<file path="config.mk">
export PLATFORM = asap7
export DESIGN_NAME = bcla_add_pipe
export DESIGN_NICKNAME = d
export VERILOG_FILES = /design/src/rtl/bcla_add_pipe.sv
export SDC_FILE = /design/constraint.sdc
export NUM_CORES = 1
export LEC_CHECK = 0
export BUFFER_PORTS_ARGS = -buffer_cell BUFx2_ASAP7_75t_R
export CORE_UTILIZATION = 47
export CORNER = BC
export DETAILED_ROUTE_END_ITERATION = 6
export GPL_ROUTABILITY_DRIVEN = 0
export PLACE_DENSITY = 0.67
export SYNTH_ARGS = -nofsm -noshare
export SYNTH_HDL_FRONTEND = slang
export SYNTH_SLANG_ARGS = --single-unit
</file>
<file path="constraint.sdc">
# times in ps, capacitances in fF
create_clock -name clk -period 520 [get_ports clk]
set_input_delay 52 -clock clk [delete_from_list [all_inputs] [get_ports clk]]
set_output_delay 52 -clock clk [all_outputs]
set_load 0.5 [all_outputs]
</file>
<file path="src/rtl/bcla_add_pipe.sv">
// Pipelined block-carry-lookahead add/sub; WIDTH split into STAGES segments of 4-bit CLA groups.
// Latency STAGES cycles; valid/ready per stage, bubbles collapse, stalled stages hold their registers.
// Optional BCLA_ADD_PIPE_SAT_EN: saturate sum to the signed extreme on overflow (last stage, no added latency).
module bcla_add_pipe #(
  parameter int WIDTH  = 32,
  parameter int STAGES = 2
) (
  input  logic             clk,
  input  logic             rst,
  input  logic             in_valid,
  output logic             in_ready,
  input  logic [WIDTH-1:0] a,
  input  logic [WIDTH-1:0] b,
  input  logic             c_in,
  input  logic             sub,
  output logic             out_valid,
  input  logic             out_ready,
  output logic [WIDTH-1:0] sum,
  output logic             c_out,
  output logic             ovf
);

  localparam int SEG  = WIDTH / STAGES;
  localparam int NG   = SEG / 4;
  localparam int LAST = STAGES - 1;

  // Returns {carry into segment MSB, carry out of segment, segment sum}.
  // Every carry is a flat sum of generate/propagate products; nothing ripples between groups.
  function automatic logic [SEG+1:0] seg_add(input logic [SEG-1:0] x,
                                             input logic [SEG-1:0] y,
                                             input logic           c0);
    logic [SEG-1:0] g, p, s;
    logic [NG-1:0]  gg, gp;
    logic [NG:0]    gc;
    logic           acc, prod, c_msb;
    g     = x & y;
    p     = x ^ y;
    s     = '0;
    gg    = '0;
    gp    = '0;
    gc    = '0;
    c_msb = 1'b0;
    for (int j = 0; j < NG; j++) begin
      acc  = 1'b0;
      prod = 1'b1;
      for (int m = 3; m >= 0; m--) begin
        acc  = acc | (prod & g[4*j+m]);
        prod = prod & p[4*j+m];
      end
      gg[j] = acc;
      gp[j] = prod;
    end
    gc[0] = c0;
    for (int j = 0; j < NG; j++) begin
      acc  = 1'b0;
      prod = 1'b1;
      for (int i = j; i >= 0; i--) begin
        acc  = acc | (prod & gg[i]);
        prod = prod & gp[i];
      end
      gc[j+1] = acc | (prod & c0);
    end
    for (int j = 0; j < NG; j++) begin
      for (int i = 0; i < 4; i++) begin
        acc  = 1'b0;
        prod = 1'b1;
        for (int m = i - 1; m >= 0; m--) begin
          acc  = acc | (prod & g[4*j+m]);
          prod = prod & p[4*j+m];
        end
        acc        = acc | (prod & gc[j]);
        s[4*j+i]   = p[4*j+i] ^ acc;
        if ((j == NG - 1) && (i == 3)) c_msb = acc;
      end
    end
    return {c_msb, gc[NG], s};
  endfunction

  logic [WIDTH-1:0]  a_q [STAGES];
  logic [WIDTH-1:0]  b_q [STAGES];
  logic [WIDTH-1:0]  s_q [STAGES];
  logic [STAGES-1:0] v_q;
  logic [STAGES-1:0] c_q;
  logic              ovf_q;

  logic [WIDTH-1:0]  a_x [STAGES];
  logic [WIDTH-1:0]  b_x [STAGES];
  logic [WIDTH-1:0]  s_x [STAGES];
  logic [WIDTH-1:0]  s_n [STAGES];
  logic [STAGES-1:0] c_x, v_x, c_n;
  logic [STAGES-1:0] ld;
  logic              ovf_n;

  // A stage may load unless it and every stage downstream of it is full while the sink stalls.
  always_comb begin : load_ctrl
    logic full;
    full = 1'b1;
    ld   = '0;
    for (int k = LAST; k >= 0; k--) begin
      full  = full & v_q[k];
      ld[k] = out_ready | ~full;
    end
  end

  always_comb begin : datapath
    logic [SEG+1:0] r;
    r     = '0;
    c_x   = '0;
    v_x   = '0;
    c_n   = '0;
    ovf_n = 1'b0;
    a_x[0] = a;
    b_x[0] = sub ? ~b : b;
    c_x[0] = sub | c_in;
    s_x[0] = '0;
    v_x[0] = in_valid;
    for (int k = 1; k < STAGES; k++) begin
      a_x[k] = a_q[k-1];
      b_x[k] = b_q[k-1];
      c_x[k] = c_q[k-1];
      s_x[k] = s_q[k-1];
      v_x[k] = v_q[k-1];
    end
    for (int k = 0; k < STAGES; k++) begin
      r                      = seg_add(a_x[k][k*SEG +: SEG], b_x[k][k*SEG +: SEG], c_x[k]);
      s_n[k]                 = s_x[k];
      s_n[k][k*SEG +: SEG]   = r[SEG-1:0];
      c_n[k]                 = r[SEG];
    end
    // r still holds the last segment here.
    ovf_n = r[SEG+1] ^ r[SEG];
`ifdef BCLA_ADD_PIPE_SAT_EN
    if (ovf_n) begin
      s_n[LAST] = a_x[LAST][WIDTH-1] ? {1'b1, {(WIDTH-1){1'b0}}} : {1'b0, {(WIDTH-1){1'b1}}};
    end
`endif
  end

  always_ff @(posedge clk) begin
    if (rst) begin
      v_q   <= '0;
      c_q   <= '0;
      ovf_q <= 1'b0;
      for (int k = 0; k < STAGES; k++) begin
        a_q[k] <= '0;
        b_q[k] <= '0;
        s_q[k] <= '0;
      end
    end else begin
      for (int k = 0; k < STAGES; k++) begin
        if (ld[k]) begin
          v_q[k] <= v_x[k];
          a_q[k] <= a_x[k];
          b_q[k] <= b_x[k];
          s_q[k] <= s_n[k];
          c_q[k] <= c_n[k];
        end
      end
      if (ld[LAST]) ovf_q <= ovf_n;
    end
  end

  assign in_ready  = ld[0];
  assign out_valid = v_q[LAST];
  assign sum       = s_q[LAST];
  assign c_out     = c_q[LAST];
  assign ovf       = ovf_q;

endmodule

</file>
==> flow_metrics.py, run 1 <==
metrics = {
    "outcome": {
        "outcome": "completed",
    },
    "logic_synthesis": {
        "yosysSeqAreaShare_pct": 34.7,
        "synth_top_cell_by_area": "DFFHQNx1",
        "ys.flop_type": "DFFHQNx1",
        "synthesis.area_um2": 71.4,
        "avgSynthCellArea_um2": 0.137,
        "synth_cells": 523,
        "async_flop_share_pct": 0,
        "synth_warnings": 1,
        "yosys.area.top_type_share_pct": 34.7,
        "synth.most_common_cell": "DFFHQNx1",
        "synth-seq-cells": 85,
        "synth_nets": 608,
        "yosys-top-cells-count": "85 x DFFHQNx1, 82 x INVx1, 41 x XNOR2x2, 37 x OA211x2",
        "netlist_top_cells_area": "DFFHQNx1 35%, XNOR2x2 9.2%, XOR2x2 6.5%",
        "ys_types": 29,
    },
    "pwr": {
        "p_per_area_mw_per_mm2": 8850,
        "switching_power_uw": 203,
        "ir_worst_vdd_v": 0.00247,
        "swShare_pct": 27.9,
        "power_frac_comb_pct": 29.2,
        "pwr-share-seq_pct": 42.4,
        "p_clk_share_pct": 28.4,
        "totalPowerFinal_uw": 726,
        "p_int_uw": 523,
        "leakagePower_nw": 52.4,
    },
    "clocking": {
        "cts_setup_buffers": 0,
        "cts_root_buf": "BUFx4",
        "cts.sinks": 85,
        "h-tree-depth": 3,
        "cts_buffers": 9,
        "cts_tree": "built",
        "clk_latency_ps": 49,
        "hold_buffers": 0,
        "clkSlewWorstSetupHoldPaths_ps": 21,
        "cts_buffer_depth": 2,
        "cts_resized": 0,
    },
    "sta": {
        "hold_slack_ps": 11.5,
        "clock_skew_ps": 3.06,
        "finalHoldViolations": 0,
        "tightest_slew_ps": 165,
        "rsz0062_at_grt": "no",
        "tns_ps": 0,
        "slew_headroom_pct": 48.5,
        "finalSetupViolCount": 0,
        "fin_crit_sh_pct": 64.6,
        "fin_crit_ps": 336,
        "max_freq_mhz": 2980,
        "maxSlewViolCount": 0,
    },
    "finish": {
        "diodes": 0,
        "areaGrowthSynthToFinish_pct": 14.9,
        "fin_nets": 697,
        "drive_gt1_share_pct": 48.3,
    },
    "critical_path": {
        "start_kind": "input port",
        "required_ps": 555,
        "path_class": "in2reg",
        "crit_path_max_fanout": 33,
        "crit_arrival_ps": 371,
        "worst_setup_path_end_kind": "flop",
    },
    "die": {
        "die_y_um": 14.3,
        "die_x_um": 14.3,
        "core_area_um2": 149,
        "io_pins": 106,
        "dieArea_um2": 205,
        "placementRows": 45,
        "start_util_pct": 47.9,
    },
    "grt": {
        "grtUsagem3_pct": 15.7,
        "grt_max_degree": 57,
        "globalRoutem2Util_pct": 18.2,
        "grt_pass1_wl_um": 2210,
        "use_m4_pct": 2.93,
        "gr-total-overflow": 0,
        "grt_use_total_pct": 8.29,
        "grt_busiest_layer": "M2",
        "grt_pass1_vias": 4792,
    },
    "routing": {
        "wl_per_cell_um": 1.91,
        "dr_wl_m3_um": 641,
        "drt-total-wl_um": 1350,
        "drt_pass1_iterations": 3,
        "viasPerCell": 6.78,
        "vias": 4793,
        "drt-m2-wl_um": 516,
        "routed-wl-m4_um": 118,
        "antenna_left": 0,
        "drt-initial-drc-count": 151,
        "drc": 0,
    },
    "place": {
        "dpl.hpwl_um": 1010,
        "numPortBuffers": 105,
    },
    "job": {
        "drv_cap": 0,
    },
    "worst_hold_path": {
        "holdCritPathClass": "in2reg",
    },
}
==> sequential cells by signal, summed over array words and instances (netlist names) <==
| register | flops |
|---|---|
| a_q | 16 |
| b_q | 16 |
| v_q | 2 |
| ovf | 1 |
| s_q | 48 |
| c_q | 2 |
==> critical path: stages <==
cell	delay, ps
BUFx2	48
XOR2x2	41
FAx1	28
INVx1	13
OA21x2	21
OA31x2	18
OA211x2	22
OR3x2	31
OA211x2	29
OR4x1	30
XNOR2x2	22
OAI22x1	10
==> area by class of cell <==
type | instances | area, um^2
fillers | 794 | 66.9
multi-input cells | 326 | 40.7
flip-flops and latches | 85 | 24.8
repair buffers | 108 | 7.92
inverters | 82 | 3.59
well taps | 90 | 2.62
clock buffers | 12 | 2.03
clock inverters | 4 | 0.379
==> placed cells by master, fill, tap and decap left out, types with 24 or more instances in the layout <==
| master | Yosys | layout |
|---|---|---|
| XNOR2x2 | 41 | 41 |
| INVx1 | 82 | 82 |
| NAND2x1 | 24 | 24 |
| XOR2x2 | 29 | 29 |
| AO32x1 | 24 | 24 |
| DFFHQNx1 | 85 | 85 |
| OAI22x1 | 29 | 29 |
| OA211x2 | 37 | 37 |
| BUFx2 | 28 | 105 |
==> metrics by stage <==
stage          cell area, um^2  utilization, %  std cells  setup WS, ps
2_1_floorplan             71.4               -        523          92.3
3_3_place_gp              79.6            53.5        691           129
3_5_place_dp              79.6            53.5        691           126
4_1_cts                   82.0            55.1        707           185
5_1_grt                   82.0            55.1        707           177
6_report                  82.0            55.1        707           184
==> path summary, 6_finish.rpt <==
path | cells past startpoint | slack (ps) | end | startpoint
setup / recovery | 12 | 184 | s_q[0][15] | sub
hold reg to reg | 1 | 36 | s_q[0][63] | s_q[0][63]
hold / removal | 2 | 11 | v_q[1] | rst
setup reg to reg | 11 | 235 | s_q[0][62] | a_q[0][16]
==> layer usage <==
layer | vias to the layer above | part of all wire, %
M7 | - | 0
M6 | 0 | 0
M5 | 0 | 5.2
M4 | 69 | 8.8
M3 | 221 | 48
M2 | 2588 | 38
M1 | 1915 | -
==> cells by family after synthesis <==
group | count (synthesis) | share of synthesized area [%]
AOI/OAI and AO/OA | 136 | 22.9
DFF | 85 | 34.7
xor gates and xnor gates | 71 | 16.0
adders and majority gates | 31 | 7.23
and+or+nand+nor | 88 | 10.9
buffers and inverters | 112 | 8.29
==> power by group through the flow <==
stage	combinational, mW	sequential (mW)	clock [mW]
6_report	0.212	0.308	0.206
5_1_grt	0.222	0.310	0.215
4_1_cts	0.214	0.308	0.208
3_5_place_dp	0.213	0.318	0
3_3_place_gp	0.211	0.317	0
2_1_floorplan	0.174	0.315	0
No activity file was read; power rests on OpenSTA's default activity.
==> run 2: changes to the inputs <==
Clock period 520 ps to 311 ps, I/O delays scaled along.
==> run 2 against run 1 <==
- critical path depth down 1
- sequential cell count unchanged
- combinational power up 72%
- die area unchanged
- non-clock buffer count up 26
- clock skew up 0.47 ps
- cell area up 2.1%
- sequential power up 67%
- setup slack worse by 160 ps
- wire length down 0.74%
- worst hold slack worse by 9.3 ps
- critical endpoint is now s_q[0][62]
==> flow_metrics.py, run 2 (synthesis results as in run 1) <==
metrics = {
    "sta": {
        "max_freq_mhz": 3520,
        "slew_headroom_pct": 44.9,
        "clock_skew_ps": 3.53,
        "tns_ps": 0,
        "fin_crit_sh_pct": 91.4,
        "maxSlewViolCount": 0,
        "tightest_slew_ps": 176,
        "finalHoldViolations": 0,
        "rsz0062_at_grt": "no",
        "fin_crit_ps": 284,
        "finalSetupViolCount": 0,
    },
    "clocking": {
        "cts_buffers": 9,
        "cts_resized": 0,
        "cts_root_buf": "BUFx4",
        "cts_buffer_depth": 2,
        "clkSlewWorstSetupHoldPaths_ps": 21,
        "clk_latency_ps": 48,
        "cts_tree": "built",
        "h-tree-depth": 3,
        "cts.sinks": 85,
    },
    "finish": {
        "largest_reg_flops": 48,
        "areaGrowthSynthToFinish_pct": 17.3,
        "drive_gt1_share_pct": 50.4,
        "fin_nets": 723,
        "regMostFlops": "s_q",
        "finalInstanceArea_um2": 83.7,
        "mostFrequentLayoutCells": "125 x BUFx2, 85 x DFFHQNx1, 82 x INVx1",
        "final_common_cell": "BUFx2",
        "diodes": 0,
        "reg_top3": "s_q: 48 flops, a_q: 16 flops, b_q: 16 flops",
        "nFillCells": 777,
    },
    "grt": {
        "gr-total-overflow": 0,
        "grt_max_degree": 57,
        "grt_use_total_pct": 7.95,
        "grt_pass1_vias": 4620,
        "grt_pass1_wl_um": 2150,
    },
    "critical_path": {
        "rr_worst_depth": 11,
        "start_kind": "flop",
        "crit_path_max_fanout": 4,
        "timing.rr.end": "s_q[0][62]",
        "reg2reg_setup_slack_ps": 27,
        "path_class": "reg2reg",
        "worst_setup_path_end_kind": "flop",
        "required_ps": 348,
        "r2r_start": "a_q[0][16]",
        "crit_arrival_ps": 321,
    },
    "pwr": {
        "totalPowerFinal_mw": 1.18,
        "leakagePower_nw": 53.5,
        "p_per_area_mw_per_mm2": 14100,
        "ir_worst_vdd_v": 0.00408,
    },
    "die": {
        "placementRows": 45,
        "die_x_um": 14.3,
        "start_util_pct": 47.9,
        "die_y_um": 14.3,
        "core_area_um2": 149,
        "dieArea_um2": 205,
        "io_pins": 106,
    },
    "routing": {
        "drt-initial-drc-count": 86,
        "vias": 4868,
        "antenna_left": 0,
        "viasPerCell": 6.64,
        "drt-total-wl_um": 1340,
        "drc": 0,
        "wl_per_cell_um": 1.82,
        "drt_pass1_iterations": 3,
    },
    "place": {
        "dpl.hpwl_um": 1020,
        "place_area_um2": 80.2,
        "numPortBuffers": 105,
    },
    "worst_hold_path": {
        "holdCritPathClass": "in2reg",
        "hold_depth": 3,
        "hp-start": "b[30]",
        "hold_end": "b_q[0][30]",
    },
    "outcome": {
        "outcome": "completed",
    },
    "job": {
        "drv_cap": 0,
    },
}
## run 2: changes by cell type in the layout (fill, tap and decap cells not counted)
cell / before / now
BUFx4f: 0 / 2
BUFx3: 3 / 8
BUFx24: 2 / 1
INVx6: 2 / 1
BUFx6f: 0 / 1
BUFx2: 105 / 125
## run 2: worst max-delay path by stage
| stage | from | endpoint | slack, ps | cells past startpoint |
|---|---|---|---|---|
| floorplan | sub | c_q[0] | -44 | 16 |
| finish | a_q[0][16] | s_q[0][62] | 27 | 11 |
| global route | a_q[0][16] | s_q[0][62] | 20 | 11 |
| CTS | a_q[0][16] | s_q[0][62] | 26 | 11 |
| detailed placement | sub | c_q[0] | 4 | 11 |
| global placement | sub | c_q[0] | 6 | 11 |
## run 2: final cells by class
type                       instances  area [um^2]  share of cell area (%)
clock buffer                      13         1.82                    2.18
clock inverter                     3        0.262                   0.313
inverter                          82         3.59                    4.28
multi-input combinational        326         40.7                    48.6
sequential                        85         24.8                    29.6
tap                               90         2.62                    3.13
timing repair buffer             134         9.96                    11.9
## run 2: report_power, final
part	total [mW]	leakage, nW	switching (mW)	internal (mW)
logic	0.364	38.2	0.147	0.216
registers	0.515	13.6	0.0363	0.478
clock network	0.305	1.74	0.150	0.155
total	1.18	53.5	0.333	0.850
## run 2: through the flow
step                      hold slack, ps  std cells  setup WS (ps)  utilization (%)
after global routing               0.486        733           20.4             56.2
after global placement              35.4        697           6.38             53.8
after detailed placement            35.5        697           3.87             53.8
after CTS                           1.39        731           25.7             56.1
after floorplan                     25.8        523          -43.6                -
final                               2.17        733           26.6             56.2
## run 2: layer usage
metal / GRT usage (%) / wire length [um] / vias up
M1: - / - / 1965
M2: 18.6 / 560 / 2623
M3: 14.8 / 619 / 222
M4: 2.45 / 100 / 58
M5: 3.01 / 57 / 0
M6: 0 / 0 / 0
M7: 0 / 0 / -
## run 2: what timing repair did
item | 4_1_cts | 5_1_grt
hold endpoints to repair | 18 | 2
setup buffers | 0 | 0
hold buffers | 18 | 2
## run 2: worst max-delay path, cell delays in order, from the launching register on
cell and delay (ps):
DFFHQNx1 38, INVx1 12, FAx1 25, MAJx2 21, AO21x1 15, AO221x1 19
AND3x1 31, OA31x2 35, MAJx2 20, MAJx2 17, XNOR2x2 26, OAI22x1 11
==> run 3: changes to the inputs <==
Settings changed: CTS_CLUSTER_SIZE set to 8, MAX_ROUTING_LAYER set to M5.
==> run 3 against run 2 <==
- largest cell class unchanged
- clock power up 12%
- total power is 3.2% higher
- largest power group unchanged
- sequential cell count stayed put
- worst hold slack about the same
- clock skew down 0.14 ps
- count of clock-buffer cells in the layout rose by 1
- setup slack improved by 1.0 ps
- cell count decreased by 0.14%
- sequential power hardly changed
- core utilization rose by 0.17 points
==> flow_metrics.py, run 3 (synthesis results as in run 1) <==
metrics = {
    "outcome": {
        "outcome": "completed",
    },
    "finish": {
        "mostFrequentLayoutCells": "125 x BUFx2, 85 x DFFHQNx1, 82 x INVx1",
        "largest_reg_flops": 48,
        "regMostFlops": "s_q",
        "final_util_pct": 56.4,
        "stdcell_count": 732,
        "reg_top3": "s_q: 48 flops, a_q: 16 flops, b_q: 16 flops",
        "final_common_cell": "BUFx2",
        "diodes": 0,
        "drive_gt1_share_pct": 50.3,
        "areaGrowthSynthToFinish_pct": 17.6,
        "fin_nets": 722,
        "finalInstanceArea_um2": 84.0,
    },
    "sta": {
        "setup_ws_ps": 27.6,
        "rsz0062_at_grt": "no",
        "tightest_slew_ps": 176,
        "fin_crit_sh_pct": 91.1,
        "maxSlewViolCount": 0,
        "finalSetupViolCount": 0,
        "hold_slack_ps": 2.21,
        "max_freq_mhz": 3530,
        "slew_headroom_pct": 45.0,
        "fin_crit_ps": 283,
        "tns_ps": 0,
        "clock_skew_ps": 3.39,
        "finalHoldViolations": 0,
    },
    "place": {
        "numPortBuffers": 105,
        "dp.cells": 697,
        "dpl.hpwl_um": 1020,
        "pre_cts_ws_ps": 6.69,
        "place_area_um2": 80.2,
    },
    "grt": {
        "grt_pass1_vias": 4673,
        "grt_max_degree": 57,
        "gr-total-overflow": 0,
        "grt_use_total_pct": 10.6,
        "grt_pass1_wl_um": 2190,
    },
    "die": {
        "start_util_pct": 47.9,
        "placementRows": 45,
        "io_pins": 106,
        "core_area_um2": 149,
        "die_x_um": 14.3,
        "dieArea_um2": 205,
        "die_y_um": 14.3,
    },
    "routing": {
        "vias": 4863,
        "drc": 0,
        "drt-initial-drc-count": 94,
        "drt_pass1_iterations": 4,
        "drt-total-wl_um": 1340,
        "wl_per_cell_um": 1.83,
        "routed-wl-m4_um": 75,
        "dr_wl_m3_um": 632,
        "antenna_left": 0,
        "viasPerCell": 6.64,
        "drt-m2-wl_um": 582,
    },
    "pwr": {
        "totalPowerFinal_mw": 1.22,
        "leakagePower_nw": 53.9,
        "ir_worst_vdd_v": 0.00387,
        "p_per_area_mw_per_mm2": 14500,
    },
    "critical_path": {
        "required_ps": 348,
        "start_kind": "flop",
        "crit_path_max_fanout": 4,
        "path_class": "reg2reg",
        "worst_setup_path_end_kind": "flop",
        "crit_arrival_ps": 320,
    },
    "clocking": {
        "h-tree-depth": 3,
        "cts_buffer_depth": 2,
        "clkSlewWorstSetupHoldPaths_ps": 21,
        "cts_tree": "built",
        "clk_latency_ps": 48,
        "cts_root_buf": "BUFx4",
        "cts.sinks": 85,
        "cts_buffers": 9,
        "cts_setup_buffers": 0,
    },
    "worst_hold_path": {
        "holdCritPathClass": "in2reg",
    },
    "job": {
        "drv_cap": 0,
    },
}
run 3: changes by cell type in the layout (fill, tap and decap cells not counted), sizes merged:
| cell | delta |
|---|---|
| INV | -1 |
run 3: layer usage:
layer  up-vias  part of all wire, %  global-route usage [%]
M7           -                    0                       -
M6           0                    0                       -
M5           0                  3.5                    2.47
M4          58                  5.6                    2.18
M3         210                   47                    15.4
M2        2631                   43                    19.5
M1        1964                    -                       -
run 3: final cells by class:
class	instances	area [um^2]
Clock buffer	14	2.22
Clock inverter	2	0.190
Fill cell	765	65.0
Inverter	82	3.59
Multi-Input combinational cell	326	40.7
Sequential cell	85	24.8
Tap cell	90	2.62
Timing Repair Buffer	133	9.89
run 3: worst paths after layout:
| kind | from | slack [ps] | depth (start not counted) | end |
|---|---|---|---|---|
| worst max-delay path | a_q[0][16] | 28 | 11 | s_q[0][62] |
| worst min-delay path | b[30] | 2 | 3 | b_q[0][30] |
| worst max register to register | a_q[0][16] | 28 | 11 | s_q[0][62] |
| worst min register to register | s_q[0][62] | 35 | 1 | s_q[0][62] |
run 3: critical path, cell delays in order, from the launching register on:
cell      delay [ps]
DFFHQNx1          38
INVx1             12
FAx1              24
MAJx2             21
AO21x1            15
AO221x1           19
AND3x1            31
OA31x2            35
MAJx2             20
MAJx2             17
XNOR2x2           27
OAI22x1           11
run 3: report_power, final:
part	switching, mW	leakage, nW	internal (mW)
logic	0.148	38.1	0.216
clock network	0.150	2.10	0.192
registers	0.0362	13.6	0.478
run 3: what timing repair did:
| item | in CTS | in global routing |
|---|---|---|
| hold endpoints to repair | 18 | 1 |
| hold buffers | 18 | 1 |
| resized for setup | 0 | 0 |
